## src/rtl/csr_launcher_if.sv

```systemverilog
// Valid/ready write bus between the launcher and the accelerator CSR ports.
interface bus_if #(
  parameter int DATA_WIDTH = 16
);
  logic                  valid;
  logic [DATA_WIDTH-1:0] data;
  logic                  ready;

  modport mst_port (output valid, output data, input ready);
  modport slv_port (input valid, input data, output ready);
endinterface

```

## src/rtl/csr_launcher.sv

```systemverilog
// Sequences one accelerator launch: program vector length and column count, set run,
// wait for the accelerator to go busy and then idle again, clear run, report done/error.
module csr_launcher #(
  parameter int          DATA_WIDTH = 16,
  parameter logic [15:0] TIMEOUT    = 16'd4096
) (
  input  logic       clk,
  input  logic       reset,
  input  logic       cmd_valid,
  output logic       cmd_ready,
  input  logic [7:0] cmd_rows,
  input  logic [7:0] cmd_cols,
  bus_if.mst_port    vec_csr_if,
  bus_if.mst_port    mat_csr_if,
  bus_if.mst_port    csr_if,
  output logic       busy,
  output logic       done,
  output logic       error
);
  typedef enum logic [3:0] {
    S_IDLE, S_WR_ROW, S_GAP0, S_WR_COL, S_GAP1, S_WR_RUN,
    S_WAIT_BUSY, S_WAIT_IDLE, S_GAP2, S_WR_STOP, S_DONE
  } state_t;

  state_t                r_state;
  state_t                w_state_next;
  logic [7:0]            r_rows;
  logic [7:0]            r_cols;
  logic [15:0]           r_wait_cnt;
  logic                  r_fail;
  logic                  r_vec_valid, r_mat_valid, r_csr_valid, r_done, r_error;
  logic [DATA_WIDTH-1:0] r_vec_data, r_mat_data, r_csr_data;
  logic                  w_vec_valid, w_mat_valid, w_csr_valid, w_done, w_error;
  logic [DATA_WIDTH-1:0] w_vec_data, w_mat_data, w_csr_data;
  logic                  w_accept, w_reject, w_timeout, w_wait_last, w_wait_entry;
  logic [7:0]            w_rows_src;

  assign w_accept    = (r_state == S_IDLE) && cmd_valid;
  assign w_reject    = w_accept && ((cmd_rows == 8'd0) || (cmd_cols == 8'd0));
  assign w_wait_last = (r_wait_cnt == TIMEOUT - 16'd1);
  assign w_wait_entry = (w_state_next != r_state) &&
                        ((w_state_next == S_WAIT_BUSY) || (w_state_next == S_WAIT_IDLE));

  always_ff @(posedge clk) begin
    if (reset) begin
      r_state     <= S_IDLE;
      r_rows      <= 8'd0;
      r_cols      <= 8'd0;
      r_wait_cnt  <= 16'd0;
      r_fail      <= 1'b0;
      r_vec_valid <= 1'b0;
      r_mat_valid <= 1'b0;
      r_csr_valid <= 1'b0;
      r_vec_data  <= '0;
      r_mat_data  <= '0;
      r_csr_data  <= '0;
      r_done      <= 1'b0;
      r_error     <= 1'b0;
    end else begin
      r_state <= w_state_next;
      if (w_accept) begin
        r_rows <= cmd_rows;
        r_cols <= cmd_cols;
      end
      if (w_wait_entry)
        r_wait_cnt <= 16'd0;
      else if ((r_state == S_WAIT_BUSY) || (r_state == S_WAIT_IDLE))
        r_wait_cnt <= r_wait_cnt + 16'd1;
      if (r_state == S_DONE)
        r_fail <= 1'b0;
      else if (w_reject || w_timeout)
        r_fail <= 1'b1;
      r_vec_valid <= w_vec_valid;
      r_mat_valid <= w_mat_valid;
      r_csr_valid <= w_csr_valid;
      r_vec_data  <= w_vec_data;
      r_mat_data  <= w_mat_data;
      r_csr_data  <= w_csr_data;
      r_done      <= w_done;
      r_error     <= w_error;
    end
  end

  always_comb begin
    w_state_next = r_state;
    w_timeout    = 1'b0;
    case (r_state)
      S_IDLE:      if (cmd_valid) w_state_next = w_reject ? S_DONE : S_WR_ROW;
      S_WR_ROW:    if (r_vec_valid && vec_csr_if.ready) w_state_next = S_GAP0;
      S_GAP0:      w_state_next = S_WR_COL;
      S_WR_COL:    if (r_mat_valid && mat_csr_if.ready) w_state_next = S_GAP1;
      S_GAP1:      w_state_next = S_WR_RUN;
      S_WR_RUN:    if (r_csr_valid && csr_if.ready) w_state_next = S_WAIT_BUSY;
      S_WAIT_BUSY: begin
        if (!csr_if.ready) begin
          w_state_next = S_WAIT_IDLE;
        end else if (w_wait_last) begin
          w_state_next = S_GAP2;
          w_timeout    = 1'b1;
        end
      end
      S_WAIT_IDLE: begin
        if (csr_if.ready) begin
          w_state_next = S_GAP2;
        end else if (w_wait_last) begin
          w_state_next = S_GAP2;
          w_timeout    = 1'b1;
        end
      end
      S_GAP2:      w_state_next = S_WR_STOP;
      S_WR_STOP:   if (r_csr_valid && csr_if.ready) w_state_next = S_DONE;
      S_DONE:      w_state_next = S_IDLE;
      default:     w_state_next = S_IDLE;
    endcase
  end

  // Bus outputs are registered from the next state, so valid rises on entry to a write state.
  always_comb begin
    w_rows_src  = (r_state == S_IDLE) ? cmd_rows : r_rows;
    w_vec_valid = (w_state_next == S_WR_ROW);
    w_mat_valid = (w_state_next == S_WR_COL);
    w_csr_valid = (w_state_next == S_WR_RUN) || (w_state_next == S_WR_STOP);
    w_vec_data  = w_vec_valid ? DATA_WIDTH'(w_rows_src) : '0;
    w_mat_data  = w_mat_valid ? DATA_WIDTH'(r_cols) : '0;
    w_csr_data  = (w_state_next == S_WR_RUN) ? DATA_WIDTH'(1) : '0;
    w_done      = (w_state_next == S_DONE);
    w_error     = w_done && (r_fail || w_reject);
  end

  assign vec_csr_if.valid = r_vec_valid;
  assign vec_csr_if.data  = r_vec_data;
  assign mat_csr_if.valid = r_mat_valid;
  assign mat_csr_if.data  = r_mat_data;
  assign csr_if.valid     = r_csr_valid;
  assign csr_if.data      = r_csr_data;
  assign cmd_ready        = (r_state == S_IDLE);
  assign busy             = (r_state != S_IDLE);
  assign done             = r_done;
  assign error            = r_error;
endmodule

```

## src/flat_wrapper.sv

```systemverilog
// flat-port wrapper written by rule: the top's interface ports become plain ports
module csr_launcher_flat 
#(
  parameter int          DATA_WIDTH = 16,
  parameter logic [15:0] TIMEOUT    = 16'd4096
)
  (clk, reset, cmd_valid, cmd_ready, cmd_rows, cmd_cols, busy, done, error, vec_csr_if_valid, vec_csr_if_data, vec_csr_if_ready, mat_csr_if_valid, mat_csr_if_data, mat_csr_if_ready, csr_if_valid, csr_if_data, csr_if_ready);
  bus_if #(.DATA_WIDTH(DATA_WIDTH)) vec_csr_if_i ();
  bus_if #(.DATA_WIDTH(DATA_WIDTH)) mat_csr_if_i ();
  bus_if #(.DATA_WIDTH(DATA_WIDTH)) csr_if_i ();
  input  logic clk;
  input  logic reset;
  input  logic cmd_valid;
  output logic cmd_ready;
  input  logic [7:0] cmd_rows;
  input  logic [7:0] cmd_cols;
  output logic busy;
  output logic done;
  output logic error;
  output wire logic [$bits(vec_csr_if_i.valid)-1:0] vec_csr_if_valid;
  output wire logic [$bits(vec_csr_if_i.data)-1:0] vec_csr_if_data;
  input wire logic [$bits(vec_csr_if_i.ready)-1:0] vec_csr_if_ready;
  output wire logic [$bits(mat_csr_if_i.valid)-1:0] mat_csr_if_valid;
  output wire logic [$bits(mat_csr_if_i.data)-1:0] mat_csr_if_data;
  input wire logic [$bits(mat_csr_if_i.ready)-1:0] mat_csr_if_ready;
  output wire logic [$bits(csr_if_i.valid)-1:0] csr_if_valid;
  output wire logic [$bits(csr_if_i.data)-1:0] csr_if_data;
  input wire logic [$bits(csr_if_i.ready)-1:0] csr_if_ready;
  assign vec_csr_if_valid = vec_csr_if_i.valid;
  assign vec_csr_if_data = vec_csr_if_i.data;
  assign vec_csr_if_i.ready = vec_csr_if_ready;
  assign mat_csr_if_valid = mat_csr_if_i.valid;
  assign mat_csr_if_data = mat_csr_if_i.data;
  assign mat_csr_if_i.ready = mat_csr_if_ready;
  assign csr_if_valid = csr_if_i.valid;
  assign csr_if_data = csr_if_i.data;
  assign csr_if_i.ready = csr_if_ready;
  csr_launcher #(.DATA_WIDTH(DATA_WIDTH), .TIMEOUT(TIMEOUT)) u_core (.clk(clk), .reset(reset), .cmd_valid(cmd_valid), .cmd_ready(cmd_ready), .cmd_rows(cmd_rows), .cmd_cols(cmd_cols), .vec_csr_if(vec_csr_if_i), .mat_csr_if(mat_csr_if_i), .csr_if(csr_if_i), .busy(busy), .done(done), .error(error));
endmodule
```

## config.mk

```make
export PLATFORM = ihp-sg13g2
export DESIGN_NAME = csr_launcher_flat
export DESIGN_NICKNAME = d
export VERILOG_FILES = /design/src/rtl/csr_launcher_if.sv /design/src/rtl/csr_launcher.sv /design/src/flat_wrapper.sv
export SDC_FILE = /design/constraint.sdc
export NUM_CORES = 1
export LEC_CHECK = 0
export BUFFER_PORTS_ARGS = -buffer_cell sg13g2_buf_2
export CORE_UTILIZATION = 54
export DETAILED_ROUTE_END_ITERATION = 16
export GPL_ROUTABILITY_DRIVEN = 0
export GPL_TIMING_DRIVEN = 0
export HOLD_SLACK_MARGIN = 0.1
export PLACE_DENSITY = 0.86
export SKIP_LAST_GASP = 1
export SLEW_MARGIN = 20
export SYNTH_ARGS = -nofsm -noshare
export SYNTH_HDL_FRONTEND = slang
export SYNTH_SLANG_ARGS = --single-unit
```

## constraint.sdc

```tcl
create_clock -name clk -period 1.6 [get_ports clk]
set_input_delay 0.16 -clock clk [delete_from_list [all_inputs] [get_ports clk]]
set_output_delay 0.16 -clock clk [all_outputs]
set_load 0.02 [all_outputs]
```

-- After elaboration in Yosys (flattened, before gate mapping)
Cells that the tools add are included.
- memories kept: 0
- memory bits (read-only): 0
- bits in latches: 0
- input port bits: 22
- memory bits (writable): 0
- logic and storage cells: 74
- flip-flop bits (word level): 90
- output and inout port bits: 55
- reduce and logical (&&, ||, !) cells: 21
- $lt $le $gt $ge: 0
- $mul: 0
- divide/modulo/power cells: 0
- shift operators: 0
- bitwise gates (word level): 2
- equal/unequal tests: 19
- multiplexer cells: 16
- $add $sub $neg: 1
- operators by type and width (kind ; count):
    $pmux 4 s10 ; 1
    $mux 4 ; 9
    $eq 4x3->1 const B ; 7
    $eq 4x4->1 const B ; 5
    $add 16x1->16 const B ; 1
    $eq 16x12->1 const B ; 1
    $logic_not 8->1 ; 2
    $eq 4x2->1 const B ; 3
    $eq 4x1->1 const B ; 2
    $mux 8 ; 1
    $reduce_or 2->1 ; 4
    $logic_and 1x1->1 ; 7
    $logic_or 1x1->1 ; 6
    $logic_not 4->1 ; 1
    $mux 1 ; 4
    $ne 4x4->1 ; 1
    $reduce_bool 4->1 ; 1
    $not 1->1 ; 2
    $pmux 1 s2 ; 1

-- Logic depth before layout (Yosys ltp)
Gate-level depths: netlist of run 1.
- depth in word-level cells: 10
- depth in mapped cells: 10
- depth with buffers taken out: 6

-- Least setup slack after synthesis of run 1
No wires, ideal clock.
- path kind: register -> register
- start point: register u_core.r_state[3]
- end point: register u_core.r_wait_cnt[15]
- stages on the path, launching flop included: 9
- setup slack: 255 ps
- path buffers: 2
- arrival: 1207 ps
- data required time: 1462 ps
- setup time: 138 ps
- cells stage by stage: dfrbpq_1 buf_8 nand3b_1 buf_4 or3_1 nor4_2 nand2_2 or3_1 a221oi_1
- cells in the longest elaborated chain, start to end: 10
- elaborated cells between the ends (all ways): 29
- classes of those cells: eq/ne (12); mux (10); reduce/logical (7)
- RTL lines (item ; RTL line ; source):
    from (decl) ; csr_launcher.sv:25 ; state_t r_state;
    from (signal assigned) ; csr_launcher.sv:60 ; r_state <= w_state_next;
    $logic_not 4->1 ; csr_launcher.sv:38, csr_launcher.sv:87 ;
    $logic_and 1x1->1 ; csr_launcher.sv:38 ; assign w_accept = (r_state == S_IDLE) && cmd_valid;
    $logic_and 1x1->1 ; csr_launcher.sv:39 ; assign w_reject = w_accept && ((cmd_rows == 8'd0) || (cmd_cols == 8'd0));
    $mux 4 (2 in series) ; csr_launcher.sv:88 ; S_IDLE: if (cmd_valid) w_state_next = w_reject ? S_DONE : S_WR_ROW;
    $pmux 4 s10 ; csr_launcher.sv:87 ; case (r_state)
    $eq 4x3->1 ; csr_launcher.sv:42 ; ((w_state_next == S_WAIT_BUSY) || (w_state_next == S_WAIT_IDLE));
    $logic_or 1x1->1 ; csr_launcher.sv:42 ;
    $logic_and 1x1->1 ; csr_launcher.sv:41 ; assign w_wait_entry = (w_state_next != r_state) &&
    $reduce_or 2->1 (no line) ; -- ;
    to (signal assigned) ; csr_launcher.sv:68 ; r_wait_cnt <= r_wait_cnt + 16'd1;
    to (decl) ; csr_launcher.sv:29 ; logic [15:0] r_wait_cnt;
Parallel ways exist; a longest one is shown, timed or not.
A chain may end at the register's enable or synchronous reset.

-- Final worst setup path of run 1
- start point: register u_core.r_state[3]
- end point: register u_core.r_wait_cnt[12]
The elaborated chain is that of the path after synthesis.

==> summary.txt, run 1 <==
Clock network
  • Clock Latency Late Sink: 330 ps
  • Clock Path Buffers: 2
  • Htree depth: 4
  • CTS tree: done
  • Clock buffer count from CTS: 17
  • Root Driver: buf_4
  • Clock transition at path regs: 30 ps
  • TritonCTS Sinks: 59

Logic synthesis
  • Largest family of logic cells by synthesized area: simple AND/OR/NAND/NOR gates
  • Yosys warning count: 1
  • Netlist Area Pre-Place: 5550 um^2
  • Sequential share of the synthesized area: 0.521
  • Syn_area_per_cell: 16.2 um^2
  • Main synth FF type: dfrbpq_1
  • Compound-Gate Fraction of Synth Area: 0.113
  • Xor/xnor share of the synthesized area: 0.0209
  • Mux contribution to synthesized area: 0.00327
  • Netlist cell types: 36
  • #FFs+latches synth: 59
  • Post-synthesis simple-gate area fraction: 0.250
  • Post-Syn Instances: 342

Floorplanning
  • CORE AREA: 9910 um^2
  • Starting density of the core: 0.560
  • Ports: 77
  • Tap Count: 0
  • Die area: 18600 um^2
  • Die Width: 136 um
  • Cell Rows: 26
  • Die Height: 136 um

STA
  • Fmax: 633 MHz
  • Worst hold margin: 133 ps
  • Setup tns final: 0 ps
  • Max-fanout violation count: 1
  • Setup ws final: 19.5 ps
  • Slew HR: 0.902
  • Layout Skew: 7.67 ps
  • Final period utilization: 0.988
  • Fin. Hold Viols: 0
  • Tmin final: 1580 ps
  • Pins over their slew limit: 0
  • Slew at the pin closest to its max-slew limit: 246 ps
  • Setup-failing EPs final: 0
  • RSZ-0062 raised after global routing: yes

Worst setup path
  • Critical-path cell list: buf_1, nor4_2, and2_1, buf_8, a21o_1, nor3_2, o21ai_1, buf_4, buf_8, buf_4, a221oi_1
  • Crit path max-delay cell type: nor4_2
  • Critical path type: reg -> reg
  • Critical Path AT: 1780 ps
  • Worst Path Max Fanout: 8
  • Slowest stage delay, CP: 200 ps
  • Flop2flop setup slack: 20 ps
  • CP startpoint kind: register
  • R2R cell count: 11
  • CP endpoint kind: register
  • Critical path data required time: 1800 ps
  • Crit path launch: u_core.r_state[3]
  • Critical Path End: u_core.r_wait_cnt[12]
  • Reg2reg start: u_core.r_state[3]
  • Worst r2r dst: u_core.r_wait_cnt[12]

Placement
  • Worst slack, placed: -207 ps
  • Placed insts: 490
  • Cell Area, Placed: 6700 um^2
  • Final HPWL DP: 8.43 mm
  • Port Buffer Count: 43

Flow run
  • Max-cap violations: 0

Hold path
  • Worst Hold Class: in -> reg
  • Worst hold start: mat_csr_if_ready

Routing
  • Drt drc: 0
  • Final wirelength: 13.4 mm
  • Post-route ant nets: 0
  • Vias after detailed routing: 3105
  • Routed wire per std cell: 23.8 um
  • Vias per Instance: 5.51
  • Initial DRC count: 414
  • Initial DRT Pass Iterations: 4

Finish
  • Area growth, synth to finish: 41.2%
  • Fin util: 0.791
  • Commonest non-fill, non-tap cells in the layout: buf_1, nand2_1, tiehi, buf_2, dfrbpq_1
  • Share of cells above drive strength 1: 0.190
  • Final Net Count: 583
  • Fin cells: 564
  • Diodes inserted: 0
  • Post-route design area: 7840 um^2
  • Most common cell after layout, fill and taps aside: buf_1

GRT
  • Initial antenna violation count: 0
  • All-Layer GR Usage: 0.0943
  • Number of global-route vias before repair: 2966
  • Total gr overflow: 0
  • Largest net degree at the start of global routing: 17
  • Global-route wire length before repair: 19.1 mm

Outcome
  • Violated checks: max-fanout violations
  • Status: finished with violations

Power
  • P per Cell Area: 463 nW/um^2
  • VDD IR max: 7.59 mV
  • LEAKAGE: 189 nW
  • Power, Total: 3.63 mW
[layer usage]
metal	wire [um]	up-vias	track usage
Metal4	1110	0	0.00636
Metal2	7200	1376	0.258
Metal3	5110	190	0.129
Metal1	-	1539	-
Metal5	0	-	0
[sequential cells by signal, indices dropped and copies added (netlist names)]
signal                   count
u_core.vec_csr_if.valid      1
u_core.mat_csr_if.valid      1
u_core.r_state               4
u_core.csr_if.data           1
u_core.done                  1
u_core.error                 1
u_core.r_wait_cnt           16
u_core.r_cols                8
u_core.r_rows                8
u_core.r_fail                1
u_core.csr_if.valid          1
u_core.mat_csr_if.data       8
u_core.vec_csr_if.data       8
[cells in the mapped netlist (all sizes together), types with 2 or more instances]
master,n,area (um^2)
xor2,3,43.5
nor3,7,63.5
xnor2,5,72.6
or3,8,102
nand2,66,486
nor2,13,102
a221oi,11,160
dfrbpq,59,2890
a21oi,36,332
buf,49,452
and2,12,109
o21ai,11,99.8
nor2b,3,27.2
nand3b,5,63.5
or2,6,54.4
nand3,6,54.4
inv,8,43.5
nor4,8,120
nand4,6,65.3
a22oi,2,21.7
nand2b,11,99.8
[cell families after synthesis]
logic type | Yosys count
compound gates | 61
xor+xnor | 8
buf+inv | 57
flops | 59
mux | 1
other cells | 2
simple gates | 154
[where the power goes]
part / switching [mW] / internal, mW
Sequential: 0.0172 / 2.06
Combinational: 0.218 / 0.144
Clock: 0.431 / 0.761
[repair_timing]
| item | in CTS | in global routing |
|---|---|---|
| pin swaps | 7 | 18 |
| hold buffers | 17 | 0 |
| setup buffers | 8 | 27 |
| resized for setup | 14 | 26 |
| hold endpoints to repair | 25 | 0 |
| gates cloned | 0 | 0 |
| setup endpoints to repair | 12 | 10 |
[worst min-delay path by stage]
stage | end | cells past startpoint
after floorplan | u_core.mat_csr_if.data[0] | 1
after global placement | u_core.mat_csr_if.data[0] | 1
after detailed placement | u_core.mat_csr_if.data[2] | 1
after CTS | u_core.r_state[2] | 4
after global routing | u_core.r_state[2] | 4
final | u_core.r_state[2] | 4
[area by class of cell]
type,instances,area [um^2]
fill,385,2070
clock inverter,5,27.2
tie,90,653
sequential,59,2910
multi-input combinational,224,2210
clock buffer,17,392
inverter,8,43.5
timing repair buffer,112,1140
buffer,49,468
[worst max-delay path, delay by kind of cell (launching register included)]
kind	cells	cell delay, ps
AOI/OAI and AO/OA	3	330
DFF	1	190
and+or+nand+nor	3	430
buffers and inverters	5	490
No activity file was read; power rests on OpenSTA's default activity.
==> inputs of run 2 (changes only) <==
--- a/config.mk
+++ b/config.mk
@@ -5,13 +5,14 @@
 export SDC_FILE = /design/constraint.sdc
 export NUM_CORES = 1
 export LEC_CHECK = 0
+export ABC_AREA = 1
 export BUFFER_PORTS_ARGS = -buffer_cell sg13g2_buf_2
 export CORE_UTILIZATION = 54
 export DETAILED_ROUTE_END_ITERATION = 16
 export GPL_ROUTABILITY_DRIVEN = 0
 export GPL_TIMING_DRIVEN = 0
-export HOLD_SLACK_MARGIN = 0.1
-export PLACE_DENSITY = 0.86
+export HOLD_SLACK_MARGIN = 0.12
+export PLACE_DENSITY = 0.87
 export SKIP_LAST_GASP = 1
 export SLEW_MARGIN = 20
 export SYNTH_ARGS = -nofsm -noshare
==> summary.txt, run 2 <==
Clock network
  • Htree depth: 4 (unchanged)
  • Clock buffer count from CTS: 17 (unchanged)
  • Clock Path Buffers: 2 (unchanged)
  • CTS tree: done
  • TritonCTS Sinks: 59 (unchanged)
  • Root Driver: buf_4
  • Clock transition at path regs: 30 ps (about the same)
  • Clock Latency Late Sink: 330 ps (about the same)

STA
  • Worst hold margin: 187 ps (+53.4 ps)
  • Fin. Hold Viols: 0 (unchanged)
  • Setup-failing EPs final: 9 (+9)
  • Slew HR: 0.916 (+0.0143)
  • Slew at the pin closest to its max-slew limit: 210 ps (-35.9 ps)
  • RSZ-0062 raised after global routing: yes
  • Fmax: 608 MHz (-4.0%)
  • Layout Skew: 7.67 ps (-0.00227 ps)
  • Max-fanout violation count: 1 (unchanged)
  • Tmin final: 1650 ps (+65.3 ps)
  • Setup tns final: -219 ps (-219 ps)
  • Final period utilization: 1.03 (+0.0408)
  • Setup ws final: -45.8 ps (-65.3 ps)
  • Pins over their slew limit: 0 (unchanged)

Logic synthesis
  • Commonest cells post-synth: dfrbpq_1, nand2_1, nor2_1
  • Main synth FF type: dfrbpq_1
  • Syn_area_per_cell: 14.9 um^2 (-7.9%)
  • Sequential share of the synthesized area: 0.540 (+0.0194)
  • Netlist cell types: 26 (-28%)
  • Cell with the most instances after synthesis: dfrbpq_1
  • Largest area contributor in the netlist: dfrbpq_1
  • Netlist Area Pre-Place: 5350 um^2 (-3.6%)
  • Synth area leaders: dfrbpq_1, nand2_1, nor2_1, buf_1, a21oi_1
  • Yosys warning count: 1 (unchanged)
  • Synth top area share: 0.540 (+0.0194)
  • #FFs+latches synth: 59 (unchanged)
  • Post-Syn Instances: 358 (+4.7%)

GRT
  • Largest net degree at the start of global routing: 17 (unchanged)
  • All-Layer GR Usage: 0.0951 (+0.000796)
  • Total gr overflow: 0 (unchanged)
  • Global-route wire length before repair: 18.9 mm (-0.83%)
  • Initial antenna violation count: 0 (unchanged)
  • Number of global-route vias before repair: 2871 (-3.2%)

Power
  • P per Cell Area: 490 nW/um^2 (+5.8%)
  • VDD IR max: 3.72 mV (-51%)
  • LEAKAGE: 169 nW (-11%)

Worst setup path
  • CP startpoint kind: primary input
  • Critical path data required time: 1790 ps (about the same)
  • Worst Path Max Fanout: 3 (-5)
  • Critical Path AT: 1830 ps (+50 ps)
  • Critical path type: in -> reg
  • CP endpoint kind: register

Floorplanning
  • Die Height: 135 um (-1.3%)
  • Cell Rows: 25 (-3.8%)
  • Die area: 18100 um^2 (-2.7%)
  • Tap Count: 0 (unchanged)
  • CORE AREA: 9340 um^2 (-5.7%)
  • Ports: 77 (unchanged)
  • Die Width: 135 um (-1.3%)
  • Starting density of the core: 0.572 (+0.0124)

Outcome
  • Status: finished with violations
  • Violated checks: max-fanout violations, negative setup slack

Placement
  • Final HPWL DP: 8.12 mm (-3.6%)
  • Port Buffer Count: 44 (+2.3%)
  • Worst slack, placed: -329 ps (-122 ps)
  • Cell Area, Placed: 6470 um^2 (-3.5%)

Finish
  • Reg with most FFs: u_core.r_wait_cnt
  • Area of the multi-input gates: 2020 um^2 (-8.6%)
  • Fillcell total: 358 (-7.0%)
  • Diodes inserted: 0 (unchanged)
  • Most common cell after layout, fill and taps aside: buf_1
  • Max FFs per register: 16 (unchanged)
  • Share of cells above drive strength 1: 0.198 (+0.00850)
  • Commonest non-fill, non-tap cells in the layout: buf_1, tiehi, dfrbpq_1, buf_2, inv_1
  • Register area: 2900 um^2 (-0.44%)
  • Final Net Count: 579 (-0.69%)
  • Post-route design area: 7520 um^2 (-4.0%)
  • Area growth, synth to finish: 40.6%

Routing
  • Vias after detailed routing: 3037 (-2.2%)
  • Post-route ant nets: 0 (unchanged)
  • Final wirelength: 13.4 mm (about the same)
  • Vias per Instance: 5.42 (-1.5%)
  • Initial DRC count: 218 (-47%)
  • Drt drc: 0 (unchanged)
  • Initial DRT Pass Iterations: 4 (unchanged)
  • Routed wire per std cell: 24.0 um (+0.76%)

Flow run
  • Max-cap violations: 0 (unchanged)

Hold path
  • Worst Hold Class: in -> reg
==> run 2: where the power goes <==
part | switching, mW | total, mW | internal, mW
sequential | 0.0207 | 2.11 | 2.08
clock | 0.446 | 1.21 | 0.761
combinational | 0.242 | 0.376 | 0.134
total | 0.708 | 3.69 | 2.98
==> run 2: area by class of cell <==
class                   count  share of cell area
inverters                  41              0.0306
tie cells                  90              0.0869
multi-input cells         215               0.268
clock inverters             5             0.00362
plain buffers              40              0.0410
repair buffers             93               0.132
clock buffers              17              0.0521
flip-flops and latches     59               0.385
==> run 2: kinds of logic after synthesis <==
group	Yosys count	share of synthesized area
simple gates	154	0.238
buf+inv	82	0.103
flops	59	0.540
compound gates	50	0.0855
xor+xnor	11	0.0299
other cells	2	0.00271
==> run 2: worst max-delay path, cell delays in order <==
cell,delay (ps)
dlygate4sd3_1,380
buf_2,90
nor2_1,80
nand2_1,90
nor2_2,90
nor3_2,70
buf_2,90
nor3_2,120
nand2_1,90
nand2_1,50
nand3_1,130
nor2_2,110
nor2_2,60
buf_8,90
buf_1,70
nor3_1,90
==> run 2: per-stage QoR <==
| step | power, mW | std cells | utilization |
|---|---|---|---|
| after floorplan | 2.30 | 446 | - |
| after global placement | 2.38 | 490 | 0.683 |
| after detailed placement | 2.40 | 501 | 0.692 |
| after CTS | 3.62 | 547 | 0.777 |
| after global routing | 3.80 | 560 | 0.805 |
| final | 3.69 | 560 | 0.805 |
==> run 2: what timing repair did <==
item | 4_1_cts | 5_1_grt
hold buffers | 17 | 0
setup buffers | 7 | 16
pin swaps | 4 | 23
endpoints found under the setup margin | 16 | 17
hold endpoints to repair | 25 | 0
gates resized for setup | 10 | 34
==> run 2: worst paths after layout <==
path / slack [ps] / to / depth (start not counted) / start
setup / recovery: -50 / u_core.r_wait_cnt[11] / 16 / cmd_cols[5]
hold / removal: 190 / u_core.csr_if.valid / 4 / csr_if_ready
setup reg to reg: -20 / u_core.r_wait_cnt[11] / 13 / u_core.r_state[2]
hold reg to reg: 280 / u_core.mat_csr_if.data[7] / 2 / u_core.r_cols[7]
==> run 2: per-layer routing <==
metal	routed length, um	track usage	up-vias	part of all wire
Metal4	1980	0.0135	6	0.15
Metal3	4860	0.125	233	0.36
Metal2	6540	0.260	1331	0.49
Metal5	43	0	-	0.0032
Metal1	-	-	1467	-
